`src/rtl/uart_pkg.sv`:
```
// Shared constants and issue-FSM encoding for the buffered UART transmit path.
// Used by uart_tx_fifo.
package uart_pkg;

    localparam logic [7:0] ASCII_CR = 8'h0D;
    localparam logic [7:0] ASCII_LF = 8'h0A;

    typedef enum logic {
        ISSUE_IDLE = 1'b0,
        ISSUE_WAIT = 1'b1
    } issue_state_e;

endpackage

```
`src/rtl/byte_fifo.sv`:
```
// Byte FIFO, 2**DEPTH_LOG2 entries, pointers carry one extra wrap bit.
// Ports: clk100, rst (sync, high), wr_data/wr_en, rd_en/rd_data (show-ahead),
//        full, empty, level (all derived from registered pointers only).
module byte_fifo #(
    parameter int DEPTH_LOG2 = 4
) (
    input  logic                  clk100,
    input  logic                  rst,
    input  logic [7:0]            wr_data,
    input  logic                  wr_en,
    input  logic                  rd_en,
    output logic [7:0]            rd_data,
    output logic                  full,
    output logic                  empty,
    output logic [DEPTH_LOG2:0]   level
);

    localparam int DEPTH = 1 << DEPTH_LOG2;

    logic [7:0]          mem_q [DEPTH];
    logic [DEPTH_LOG2:0] wptr_q, wptr_d;
    logic [DEPTH_LOG2:0] rptr_q, rptr_d;
    logic                wr_ok;
    logic                rd_ok;

    // Occupancy can never exceed DEPTH, so its MSB alone flags full.
    assign level = wptr_q - rptr_q;
    assign empty = (wptr_q == rptr_q);
    assign full  = level[DEPTH_LOG2];

    // Writes are qualified by the pre-edge full, so a write on a full
    // FIFO is dropped even if a pop happens in the same cycle.
    assign wr_ok = wr_en & ~full;
    assign rd_ok = rd_en & ~empty;

    assign wptr_d = wptr_q + {{DEPTH_LOG2{1'b0}}, wr_ok};
    assign rptr_d = rptr_q + {{DEPTH_LOG2{1'b0}}, rd_ok};

    assign rd_data = mem_q[rptr_q[DEPTH_LOG2-1:0]];

    always_ff @(posedge clk100) begin
        if (rst) begin
            wptr_q <= '0;
            rptr_q <= '0;
        end else begin
            wptr_q <= wptr_d;
            rptr_q <= rptr_d;
        end
    end

    always_ff @(posedge clk100) begin
        if (wr_ok) begin
            mem_q[wptr_q[DEPTH_LOG2-1:0]] <= wr_data;
        end
    end

endmodule

```
`src/rtl/uart_tx_fifo.sv`:
```
// Buffered front end for uart_tx: queues bytes and issues one frame at a time.
// Ports: clk100, rst (sync, high); wr_data/wr_en in; full, empty, level,
//        overflow (sticky) out; tx_data/tx_start to uart_tx; tx_busy and
//        tx_complete from uart_tx.
// Optional macro UART_TX_FIFO_CRLF_EN: a queued LF is sent as CR then LF.
module uart_tx_fifo
    import uart_pkg::*;
#(
    parameter int DEPTH_LOG2 = 4
) (
    input  logic                  clk100,
    input  logic                  rst,
    input  logic [7:0]            wr_data,
    input  logic                  wr_en,
    output logic                  full,
    output logic                  empty,
    output logic [DEPTH_LOG2:0]   level,
    output logic                  overflow,
    output logic [7:0]            tx_data,
    output logic                  tx_start,
    input  logic                  tx_busy,
    input  logic                  tx_complete
);

    issue_state_e state_q, state_d;
    logic         tx_start_q, tx_start_d;
    logic [7:0]   tx_data_q, tx_data_d;
    logic         ovf_q, ovf_d;
    logic         rd_en;
    logic [7:0]   head;
`ifdef UART_TX_FIFO_CRLF_EN
    logic         crlf_pending_q, crlf_pending_d;
`endif

    byte_fifo #(
        .DEPTH_LOG2(DEPTH_LOG2)
    ) u_fifo (
        .clk100  (clk100),
        .rst     (rst),
        .wr_data (wr_data),
        .wr_en   (wr_en),
        .rd_en   (rd_en),
        .rd_data (head),
        .full    (full),
        .empty   (empty),
        .level   (level)
    );

    assign ovf_d    = ovf_q | (wr_en & full);
    assign overflow = ovf_q;
    assign tx_start = tx_start_q;
    assign tx_data  = tx_data_q;

    // Issuing needs tx_busy low, which also covers a uart_tx that is
    // still finishing a frame started before our reset.
    always_comb begin
        state_d    = state_q;
        tx_start_d = 1'b0;
        tx_data_d  = tx_data_q;
        rd_en      = 1'b0;
`ifdef UART_TX_FIFO_CRLF_EN
        crlf_pending_d = crlf_pending_q;
`endif
        unique case (state_q)
            ISSUE_IDLE: begin
                if (!empty && !tx_busy) begin
                    tx_start_d = 1'b1;
                    state_d    = ISSUE_WAIT;
`ifdef UART_TX_FIFO_CRLF_EN
                    // LF stays queued while its CR goes out.
                    if (head == ASCII_LF && !crlf_pending_q) begin
                        tx_data_d      = ASCII_CR;
                        crlf_pending_d = 1'b1;
                    end else begin
                        tx_data_d      = head;
                        rd_en          = 1'b1;
                        crlf_pending_d = 1'b0;
                    end
`else
                    tx_data_d = head;
                    rd_en     = 1'b1;
`endif
                end
            end
            ISSUE_WAIT: begin
                if (tx_complete) begin
                    state_d = ISSUE_IDLE;
                end
            end
            default: state_d = ISSUE_IDLE;
        endcase
    end

    always_ff @(posedge clk100) begin
        if (rst) begin
            state_q    <= ISSUE_IDLE;
            tx_start_q <= 1'b0;
            tx_data_q  <= 8'h00;
            ovf_q      <= 1'b0;
`ifdef UART_TX_FIFO_CRLF_EN
            crlf_pending_q <= 1'b0;
`endif
        end else begin
            state_q    <= state_d;
            tx_start_q <= tx_start_d;
            tx_data_q  <= tx_data_d;
            ovf_q      <= ovf_d;
`ifdef UART_TX_FIFO_CRLF_EN
            crlf_pending_q <= crlf_pending_d;
`endif
        end
    end

endmodule

```
`config.mk`:
```
export PLATFORM = asap7
export DESIGN_NAME = uart_tx_fifo
export DESIGN_NICKNAME = d
export VERILOG_FILES = /design/src/rtl/uart_pkg.sv /design/src/rtl/byte_fifo.sv /design/src/rtl/uart_tx_fifo.sv
export SDC_FILE = /design/constraint.sdc
export NUM_CORES = 1
export LEC_CHECK = 0
export BUFFER_PORTS_ARGS = -buffer_cell BUFx2_ASAP7_75t_R
export CORE_MARGIN = 2
export CORE_UTILIZATION = 57
export CORNER = TC
export CTS_BUF_LIST = BUFx4_ASAP7_75t_R BUFx8_ASAP7_75t_R
export CTS_CLUSTER_DIAMETER = 15
export DETAILED_ROUTE_END_ITERATION = 10
export PLACE_DENSITY = 0.79
export SLEW_MARGIN = 20
export SYNTH_ARGS = -nofsm -noshare
export SYNTH_HDL_FRONTEND = slang
export SYNTH_SLANG_ARGS = --single-unit
```
`constraint.sdc`:
```
# times in ps, capacitances in fF
create_clock -name clk100 -period 420 [get_ports clk100]
set_clock_uncertainty 5 [all_clocks]
set_input_delay 0 -clock clk100 [delete_from_list [all_inputs] [get_ports clk100]]
set_output_delay 0 -clock clk100 [all_outputs]
set_load 5 [all_outputs]
```
* Word level (Yosys, flattened, before mapping)
Memories as Yosys holds them, arrays and structs flattened. A register that Yosys moved wholly into a read port is not among the register bits.
Index checks and enable logic that the tools add are counted.
** Operators by class
- Bitwise operators :: 7
- $add $sub $neg :: 3
- Equal/unequal tests :: 1
- Reductions and logical operators :: 4
- Multiplexer cells :: 6
** Operators by type and width (count)
- adder 5 x 1 -> 5 bit :: 2
- equality test 5 bit :: 1
- two-way mux 1 bit :: 5
- subtractor 5 bit :: 1
- AND 1 bit :: 3
- NOT 1 bit :: 3
- logical NOT 1 bit :: 2
- one-hot mux 1 bit (2 select lines) :: 1
- AND reduction 2 bit :: 1
- logical AND 1 bit :: 1
- OR 1 bit :: 1
** Word-level totals
- RAM bits :: 128
- Bits of input ports :: 13
- Bits in registers :: 13
- Logic and storage cells :: 27
- Memories kept :: 1
** Memories
- u_fifo.mem_q :: depth 16, bits a word 8, read ports 1, clocked after Yosys merged registers in 1, write ports 1, line byte_fifo.sv:20 : logic [7:0] mem_q [DEPTH];

* Depth between registers and ports, before layout
Gate-level depths: netlist (run 1).
- Depth after elaboration :: 7
- Mapped depth :: 14
- Gate-level depth less buffers :: 10

* Cells and area by module
From an unflattened synthesis (run 1), not the netlist that was laid out.
** Second synthesis, totals
- Cells, all modules :: 869
- Area total of the unflattened synthesis :: 109.496 um^2
** Modules (own cells, without submodules)
- byte_fifo :: cells an instance 819, sequential area each 40.241 um^2, area an instance 102.541 um^2, instances 1
- uart_tx_fifo :: cells an instance 50, sequential area each 3.208 um^2, area an instance 6.955 um^2, instances 1

* Worst setup path before layout (run 1)
Ideal clock, no wire load.
- Path type :: register to register
- Start point :: register u_fifo.rptr_q[1]
- End point :: memory u_fifo.mem_q[9][2]
- Stages on the path, launching flop included :: 12
- Path slack :: -47.1 ps
- Required time :: 396.1 ps
- Arrival time :: 443.2 ps
- Period minus slack after synthesis :: 467.1 ps
- Cell sequence :: DFFHQNx1 -> INVx1 -> BUFx2 -> BUFx2 -> FAx1 -> AND2x2 -> AO32x1 -> OR5x1 -> BUFx3 -> AND5x2 -> NAND2x1 -> AO21x2
** On the way
- Cells in the longest elaborated chain, start to end :: 5
** Ends and longest elaborated chain
- from (decl) :: line byte_fifo.sv:22 : logic [DEPTH_LOG2:0] rptr_q, rptr_d;
- from (signal assigned) :: line byte_fifo.sv:47 : rptr_q <= rptr_d;
- subtractor 5 bit :: line byte_fifo.sv:27 : assign level = wptr_q - rptr_q;
- NOT 1 bit :: line byte_fifo.sv:33 : assign wr_ok = wr_en & ~full;
- AND 1 bit :: line byte_fifo.sv:33
- two-way mux 1 bit :: line byte_fifo.sv:52 : if (wr_ok) begin
- two-way mux 1 bit (not written as such) :: line byte_fifo.sv:53 : mem_q[wptr_q[DEPTH_LOG2-1:0]] <= wr_data;
- to (decl) :: line byte_fifo.sv:20
No other way between the ends.

* Worst setup path after layout (run 1)
- Start point :: register u_fifo.rptr_q[0]
- End point :: register tx_data_q[5] (netlist: tx_data[5]) (read register of u_fifo.mem_q)
** On the way
- Cells in the longest elaborated chain, start to end :: 4
** Ends and longest elaborated chain
- equality test 5 bit :: line byte_fifo.sv:28 : assign empty = (wptr_q == rptr_q);
- logical NOT 1 bit :: line uart_tx_fifo.sv:66 : if (!empty && !tx_busy) begin
- logical AND 1 bit :: line uart_tx_fifo.sv:66
- AND reduction 2 bit (no source line)
- to (decl) :: line uart_tx_fifo.sv:27 : logic [7:0] tx_data_q, tx_data_d;
Several ways; a longest one is shown, not always the timed one.
A chain may end at the register's enable or synchronous reset.

==> impl_metrics.tcl, run 1 <==
set metrics [dict create \
    gp_congestion 0.589 \
    outcome "finished, violations left" \
    layout.cells.non_filler 1021 \
    min_period_ps 420 \
    die_area_um2 310 \
    grt_pass1_wl_um 3570 \
    wl_um 2340 \
    start_util_pct 58.9 \
    root_buffer "BUFx4" \
    critPathLaunchType "register" \
    cts_inserted_buffers 17 \
    critPathRequiredTime_ps 486 \
    ys_warn_count 1 \
    seqPwrFrac_pct 40.7 \
    viasPerCell 7.59 \
    postPlaceCellArea_um2 108 \
    seq_area_frac_synth_pct 41.1 \
    fp-row-count 49 \
    grt_pass1_vias 6900 \
    timing.critical_path.cells "BUFx6f -> AND2x2 -> AO21x1 -> AOI221x1 -> AO32x1 -> OA211x2" \
    critical_path_class "reg -> reg" \
    die_y_um 17.6 \
    fmax_ghz 2.38 \
    cp_data_arrival_time_ps 486 \
    clock_path_buffers 2 \
    setup_ws_ps 0.122 \
    finalPower_uw 1510 \
    clkLatencyLatePin_ps 81 \
    critPathCaptureType "register" \
    place_ws_ps 4.44 \
    crit_path_max_fanout 108 \
    grt_setup_unrepaired "true" \
    synth_area_leader_cell "DFFHQNx1" \
    netlist_area_um2 106 \
    power.share.clock_pct 21.2 \
    postSynthAreaPerCell_um2 0.123 \
    violations "max-slew violations" \
    io_buffers 29 \
    cts_tree "done" \
    core_area_um2 179 \
    worstMarginPinSlew_ps 349 \
    drc 0 \
    drtIter0Drc 241 \
    ys_seq_elements 149 \
    ant_nets 0 \
    io_pins 30 \
    num_vias 7752 \
    drt_first_pass_iters 4 \
    grt-ovfl-total 0 \
    final_util_pct 65.0 \
    grt_max_degree 109 \
    nNetsFinal 926 \
    max_stage_delay_ps 76 \
    slew_headroom_pct -8.97 \
    hp-class "in -> reg" \
    synth.distinct_cells 33 \
    diodes 0 \
    placed_cells 946 \
    final_area_um2 117 \
    drive_gt1_share_pct 31.1 \
    clkTransAtPathRegs_ps 17 \
    synth_top_area_share_pct 41.1 \
    p_leak_uw 0.113 \
    p_comb_share_pct 38.1 \
    p_per_area_nw_per_um2 13000 \
    hold_viol_final 0 \
    synthCells 858 \
    drv_slew 46 \
    area_growth_pct 10.3 \
    dieWidth_um 17.6 \
    intPower_uw 1010 \
    finalCritPeriodShare_pct 100 \
    netSwitchingFraction_pct 33.3 \
    place_hpwl_um 1540 \
    crit_slowest_cell "DFFHQNx3" \
    irDropWorstVdd_mv 3.52 \
    finalSetupViolCount 0 \
    power.switching_uw 503 \
    grt_util_all_layers_pct 9.12 \
    ctsHtreeMaxLevel 4 \
    synth.net_count 873 \
    wl_per_cell_um 2.29 \
    cap_violations 0 \
    synth_area_leaders "DFFHQNx1 (41%), AO21x1 (10%), NAND2x1 (7.3%)" \
    cts_sinks 149 \
]
## layout make-up
cell class	count	area (µm²)
well taps	98	2.86
clock buffers	19	3.18
multi-input cells	531	52.6
flip-flops and latches	149	43.5
repair buffers	101	8.33
fillers	878	62.7
inverters	111	4.96
clock inverters	12	1.18
## power by group through the flow
stage                     logic [µW]  clock network [µW]  registers [µW]
after floorplan                  474                   0             625
after global placement           533                   0             629
after detailed placement         539                   0             630
after CTS                        555                 320             616
after global routing             595                 335             619
final                            575                 320             616
## synth_stat cells
master    instances
DFFHQNx1        149
AO21x1          123
INVx1           109
NAND2x1          88
AND3x1           81
OA211x2          58
BUFx2            56
AND2x2           37
NOR2x1           37
OA21x2           26
OR3x1            26
XNOR2x2          10
AOI221x1          9
AO32x1            8
OAI21x1           7
AO21x2            5
BUFx6f            5
BUFx3             4
AO211x2           2
BUFx4f            2
FAx1              2
NAND3x1           2
OR5x1             2
AND4x1            1
AND5x1            1
AND5x2            1
AO221x1           1
AOI21x1           1
INVx2             1
INVx3             1
OR2x2             1
OR4x1             1
XOR2x2            1
## worst max-delay path, delay by kind of cell (launching register included)
kind                   cells  cell delay [ps]
AOI/OAI and AO/OA          4              111
buffers and inverters      1               38
DFF                        1               76
and+or+nand+nor            1               74
## layout by cell type (no fill, tap or decap), types with 9 or more instances in the layout
cell type	netlist	routed
NAND2x1	88	79
OR3x1	26	26
DFFHQNx1	149	148
AND2x2	37	35
INVx1	109	107
OA21x2	26	26
NOR2x1	37	37
XNOR2x2	10	10
BUFx3	4	25
OA211x2	58	58
BUFx2	56	67
AOI221x1	9	9
BUFx8	0	17
AND3x1	81	81
NAND2x2	0	9
AO21x1	123	123
## flip-flops by register name, indices dropped and copies added (netlist names)
| signal | flops |
|---|---|
| u_fifo.mem_q | 128 |
| tx_data | 8 |
| u_fifo.rptr_q | 5 |
| u_fifo.wptr_q | 5 |
| overflow | 1 |
| state_q | 1 |
| tx_start | 1 |
## logic make-up after synthesis
logic type / count (synthesis) / synth area share (%)
adders and majority gates: 2 / 0.386
buffers and inverters: 178 / 9.74
and+or+nand+nor: 278 / 23.4
AOI/OAI and AO/OA: 240 / 23.7
DFF: 149 / 41.1
xor gates and xnor gates: 11 / 1.67
## repair_timing
action                                  CTS  global route
endpoints found under the hold margin   146             1
resized for setup                         2            16
endpoints found under the setup margin    2            69
pin swaps                                 2             2
hold buffers                             39             1
setup buffers                             1             3
## stage by stage
step	setup TNS [ps]	hold WS, ps
2_1_floorplan	-349	-7.83
3_3_place_gp	0	16.6
3_5_place_dp	0	17.3
4_1_cts	0	1.48
5_1_grt	-13.0	0.161
6_report	0	4.88
## path summary, 6_finish.rpt
path	startpoint	end	slack, ps	cells past startpoint
hold reg to reg	u_fifo.mem_q[10][4]	u_fifo.mem_q[10][4]	46	1
setup reg to reg	u_fifo.rptr_q[0]	tx_data[5]	0.1	6
hold / removal	tx_complete	state_q	5	7
setup / recovery	u_fifo.rptr_q[0]	tx_data[5]	0.1	6
## routing by layer
metal	routed length [µm]	vias up	track usage (%)	part of all wire, %
M7	0	-	0	0
M6	1	0	0	0.043
M5	36	2	1.80	1.5
M1	-	2969	-	-
M2	829	4136	21.2	36
M3	1160	596	18.7	50
M4	307	49	2.42	13
Power figures use the tool's default switching activity.
==> run 2, diff against run 1 <==
--- a/config.mk
+++ b/config.mk
@@ -5,14 +5,15 @@
 export SDC_FILE = /design/constraint.sdc
 export NUM_CORES = 1
 export LEC_CHECK = 0
+export ABC_AREA = 1
 export BUFFER_PORTS_ARGS = -buffer_cell BUFx2_ASAP7_75t_R
 export CORE_MARGIN = 2
-export CORE_UTILIZATION = 57
+export CORE_UTILIZATION = 58
 export CORNER = TC
 export CTS_BUF_LIST = BUFx4_ASAP7_75t_R BUFx8_ASAP7_75t_R
 export CTS_CLUSTER_DIAMETER = 15
 export DETAILED_ROUTE_END_ITERATION = 10
-export PLACE_DENSITY = 0.79
+export PLACE_DENSITY = 0.8
 export SLEW_MARGIN = 20
 export SYNTH_ARGS = -nofsm -noshare
 export SYNTH_HDL_FRONTEND = slang
==> impl_metrics.tcl, run 2 <==
set metrics [dict create \
    outcome "finished clean" \
    p_comb_share_pct 30.7 \
    dr_wl_m3_um 1260 \
    synth-compound-area-share_pct 27.2 \
    p_leak_uw 0.119 \
    setup-tns-final_ps 0 \
    cts_tree "done" \
    placed_cells 1036 \
    io_buffers 29 \
    wl_m4_um 308 \
    yosys.area_share.adder_pct 0.330 \
    postPlaceCellArea_um2 127 \
    layout.cells.non_filler 1115 \
    most-common-layout-cells "DFFHQNx1 (148), AOI21x1 (145), AO21x1 (123)" \
    netlist_area_um2 124 \
    num_vias 8231 \
    min_period_ps 392 \
    intPower_uw 884 \
    critPathCaptureType "register" \
    drive_gt1_share_pct 23.0 \
    synthCells 947 \
    seqPwrFrac_pct 44.2 \
    grt_pass1_wl_um 4020 \
    dieWidth_um 18.6 \
    drc 0 \
    synthXorXnorAreaFrac_pct 1.18 \
    diodes 0 \
    synth.net_count 962 \
    synth_top_area_share_pct 35.1 \
    wl_m2_um 1000 \
    grt_util_all_layers_pct 9.18 \
    irDropWorstVdd_mv 3.96 \
    grt_pass1_vias 7334 \
    power.switching_uw 450 \
    final_area_um2 135 \
    io_pins 30 \
    ys_warn_count 1 \
    start_util_pct 59.5 \
    cap_violations 0 \
    critical_path_class "reg -> reg" \
    area_growth_pct 8.92 \
    seq_area_frac_synth_pct 35.1 \
    critPathLaunchType "register" \
    nNetsFinal 1011 \
    wl_um 2590 \
    synth_area_leaders "DFFHQNx1 (35%), AOI21x1 (14%), AO21x1 (8.7%)" \
    postSynthAreaPerCell_um2 0.131 \
    cts_sinks 149 \
    clock_path_buffers 2 \
    place_hpwl_um 1630 \
    synth_most_common_cell "DFFHQNx1" \
    ctsHtreeMaxLevel 4 \
    cts_inserted_buffers 17 \
    gp_congestion 0.568 \
    ys.flop_type "DFFHQNx1" \
    clkTransAtPathRegs_ps 17 \
    drv_slew 0 \
    final_util_pct 64.8 \
    cts_setup_buffers 0 \
    n_fill_cell 1082 \
    core_area_um2 208 \
    power.share.clock_pct 25.1 \
    hp-class "in -> reg" \
    grt_max_degree 67 \
    finalSetupViolCount 0 \
    crit_path_max_fanout 22 \
    finalPower_uw 1330 \
    viasPerCell 7.38 \
    fp-row-count 53 \
    hold_viol_final 0 \
    grt-ovfl-total 0 \
    synth_area_leader_cell "DFFHQNx1" \
    wl_per_cell_um 2.32 \
    final_common_cell "DFFHQNx1" \
    multi_input_area_um2 70.1 \
    root_buffer "BUFx4" \
    synth_comb_area_leader "compound AO/OA/AOI/OAI gates" \
    critPathRequiredTime_ps 486 \
    synth.distinct_cells 29 \
    ys_seq_elements 149 \
    worstMarginPinSlew_ps 153 \
    largest_reg_flops 128 \
    die_area_um2 346 \
    cp_data_arrival_time_ps 457 \
    slew_headroom_pct 52.2 \
    synthArstFlopShare_pct 0 \
    netSwitchingFraction_pct 33.7 \
    drtIter0Drc 180 \
    fmax_ghz 2.55 \
    regArea_um2 43.5 \
    ant_nets 0 \
    synth_simple_gate_area_share_pct 27.0 \
    grt_setup_unrepaired "false" \
    clkLatencyLatePin_ps 78 \
    yosys-top-cells-count "DFFHQNx1 (149), AOI21x1 (145), AO21x1 (123)" \
    die_y_um 18.6 \
    drt_first_pass_iters 3 \
    finalCritPeriodShare_pct 93.3 \
    p_per_area_nw_per_um2 9890 \
]
run 2: path summary, 6_finish.rpt:
kind / from / end / slack [ps] / depth (start not counted)
min reg2reg: u_fifo.mem_q[12][4] / u_fifo.mem_q[12][4] / 47 / 1
max: u_fifo.wptr_q[0] / u_fifo.mem_q[1][6] / 28 / 11
max reg2reg: u_fifo.wptr_q[0] / u_fifo.mem_q[1][6] / 28 / 11
min: tx_busy / u_fifo.rptr_q[0] / 5 / 7
run 2: final cells by class:
cell class	instances	share of cell area [%]
multi-input combinational	612	52.0
sequential	149	32.2
tap	106	2.29
clock inverter	8	0.454
clock buffer	24	2.79
timing repair buffer	109	6.64
inverter	107	3.55
run 2: repair_timing:
item                      4_1_cts  5_1_grt
hold endpoints to repair      140        0
hold buffers                   47        0
resized for setup               0        0
run 2: cells by family (layout without fill, tap and decap cells):
family / Yosys count / count (layout)
compound gates: 320 / 320
simple gates: 281 / 281
buf+inv: 186 / 248
flops: 149 / 149
xor+xnor: 9 / 9
fa+ha+maj: 2 / 2
run 2: per-stage QoR:
stage,setup slack [ps],hold WS (ps)
after floorplan,-13.0,-5.53
after global placement,44.8,26.1
after detailed placement,39.5,26.3
after CTS,36.6,0.661
after global routing,17.7,4.48
final,28.3,4.74
run 2: routing by layer:
metal	track usage (%)	vias to the layer above	share of wire, %
M1	-	3161	-
M2	22.9	4506	39
M3	18.4	539	48
M4	1.89	25	12
M5	1.38	0	0.97
M6	0	0	0
M7	0	-	0
run 2: worst max-delay path, stage by stage (launching register included):
cell and delay (ps):
DFFHQNx1 55, INVx1 24, NOR2x2 15, FAx1 45, INVx1 31, OAI21x1 20, NOR2x1 18, OAI21x1 35
NOR3x1 27, BUFx3 43, AOI21x1 28, NOR2x1 16
run 2: power groups by stage:
stage                     Sequential, µW  Clock [µW]  Combinational [µW]
after floorplan                      597           0                 353
after global placement               604           0                 396
after detailed placement             604           0                 399
after CTS                            590         336                 409
after global routing                 592         349                 428
final                                589         335                 409
==> run 3, diff against run 2 <==
--- a/config.mk
+++ b/config.mk
@@ -8,12 +8,11 @@
 export ABC_AREA = 1
 export BUFFER_PORTS_ARGS = -buffer_cell BUFx2_ASAP7_75t_R
 export CORE_MARGIN = 2
-export CORE_UTILIZATION = 58
+export CORE_UTILIZATION = 56
 export CORNER = TC
-export CTS_BUF_LIST = BUFx4_ASAP7_75t_R BUFx8_ASAP7_75t_R
 export CTS_CLUSTER_DIAMETER = 15
 export DETAILED_ROUTE_END_ITERATION = 10
-export PLACE_DENSITY = 0.8
+export PLACE_DENSITY = 0.78
 export SLEW_MARGIN = 20
 export SYNTH_ARGS = -nofsm -noshare
 export SYNTH_HDL_FRONTEND = slang
==> impl_metrics.tcl, run 3 (synthesized netlist as in run 2, its figures left out) <==
set metrics [dict create \
    crit_path_max_fanout 68 \
    finalCritPeriodShare_pct 94.5 \
    finalSetupViolCount 0 \
    hp-class "in -> reg" \
    root_buffer "BUFx4" \
    holdPathStages 6 \
    clkTransAtPathRegs_ps 16 \
    drtIter0Drc 152 \
    grt_pass1_wl_um 4020 \
    r2r_cells 8 \
    holdCritStartpoint "wr_en" \
    clock_path_buffers 2 \
    critPathLaunchType "register" \
    critPathRequiredTime_ps 486 \
    cp_data_arrival_time_ps 463 \
    r2r_end "tx_data[1]" \
    use_m4_pct 1.88 \
    die_area_um2 356 \
    p_per_area_nw_per_um2 10700 \
    irDropWorstVdd_mv 4.78 \
    gp_congestion 0.561 \
    ctsHtreeMaxLevel 4 \
    io_buffers 29 \
    fp-row-count 54 \
    grtUsagem2_pct 21.4 \
    grt_util_all_layers_pct 8.81 \
    dieWidth_um 18.9 \
    wl_per_cell_um 2.31 \
    worstMarginPinSlew_ps 233 \
    die_y_um 18.9 \
    hold_end "overflow" \
    diodes 0 \
    drt_first_pass_iters 4 \
    io_pins 30 \
    grt_pass1_vias 7249 \
    critical_path_class "reg -> reg" \
    max_stage_delay_ps 68 \
    drc 0 \
    holdWs_ps 4.64 \
    critPathCaptureType "register" \
    grt-busiest-layer "M2" \
    grt-ovfl-total 0 \
    largest_reg_flops 128 \
    timing.critical_path.cells "BUFx6f -> INVx2 -> BUFx6f -> OA21x2 -> OAI21x1 -> AND3x1 -> AOI211x1 -> OA21x2" \
    drive_gt1_share_pct 23.7 \
    core_area_um2 216 \
    start_util_pct 57.4 \
    ant_nets 0 \
    grt_setup_unrepaired "false" \
    rrSetupSlack_ps 23 \
    cts_tree "done" \
    slew_headroom_pct 27.3 \
    hold_viol_final 0 \
    area_growth_pct 11.0 \
    cap_violations 0 \
    num_vias 8212 \
    n_fill_cell 1059 \
    cp-startpoint "u_fifo.rptr_q[0]" \
    place_hpwl_um 1600 \
    clkLatencyLatePin_ps 86 \
    crit_slowest_cell "DFFHQNx2" \
    final_area_um2 137 \
    cts_inserted_buffers 17 \
    cts_resized 0 \
    grt_max_degree 69 \
    rr_startpoint "u_fifo.rptr_q[0]" \
    most-common-layout-cells "DFFHQNx1 (148), AOI21x1 (145), AO21x1 (123)" \
    drv_slew 0 \
    grt_util_m3_pct 17.9 \
    p_leak_uw 0.123 \
    cts_sinks 149 \
    min_period_ps 397 \
    nNetsFinal 1021 \
    postPlaceCellArea_um2 127 \
    outcome "finished clean" \
    viasPerCell 7.29 \
    wl_um 2610 \
    final_common_cell "DFFHQNx1" \
    fmax_ghz 2.52 \
]
-- run 3: cell types whose count changed in the layout (fill, tap and decap cells not counted), sizes merged --
cell  delta
INV      -2
BUF     +12
-- run 3: worst max-delay path, delay by kind of cell, from the launching register on --
family | cells | cell delay [ps]
flops | 1 | 68
compound gates | 4 | 112
simple gates | 1 | 25
buf+inv | 3 | 88
-- run 3: metal layers --
layer	vias to the layer above	wire, µm
M1	3181	-
M2	4518	1020
M3	473	1290
M4	38	259
M5	2	30
M6	0	3
M7	-	0
-- run 3: final cells by class --
type                       count  area [µm²]  share of cell area [%]
tap                          108        3.15                    2.29
multi-input combinational    612        70.1                    51.0
clock buffer                  26        5.74                    4.18
timing repair buffer         119        9.61                    6.99
inverter                     107        4.78                    3.48
sequential                   149        43.5                    31.6
clock inverter                 6       0.510                   0.371
-- run 3: stage by stage --
step	setup WS [ps]	utilization [%]	power, µW	std cells	setup TNS [ps]
final	23.0	63.7	1470	1127	0
after floorplan	-13.0	-	951	947	-215
after global routing	8.87	63.7	1500	1127	0
after CTS	31.0	63.7	1470	1127	0
after global placement	38.6	58.8	999	1037	0
after detailed placement	30.6	58.8	1000	1037	0
-- run 3: how the worst max path moves through the flow --
stage / cells past startpoint / slack, ps / end
2_1_floorplan: 14 / -13 / u_fifo.mem_q[3][0]
3_5_place_dp: 12 / 31 / u_fifo.mem_q[5][7]
3_3_place_gp: 12 / 39 / u_fifo.mem_q[5][7]
6_report: 8 / 23 / tx_data[1]
5_1_grt: 12 / 9 / u_fifo.mem_q[5][0]
4_1_cts: 12 / 31 / u_fifo.mem_q[5][5]
-- run 3: power breakdown --
part,leakage (µW),switching (µW),internal (µW)
Combinational,0.0813,245,166
Clock,0.00927,176,293
Sequential,0.0328,46.2,543
-- run 3: timing repair --
action,4_1_cts,5_1_grt
hold endpoints to repair,146,0
setup buffers,0,0
hold buffers,58,0
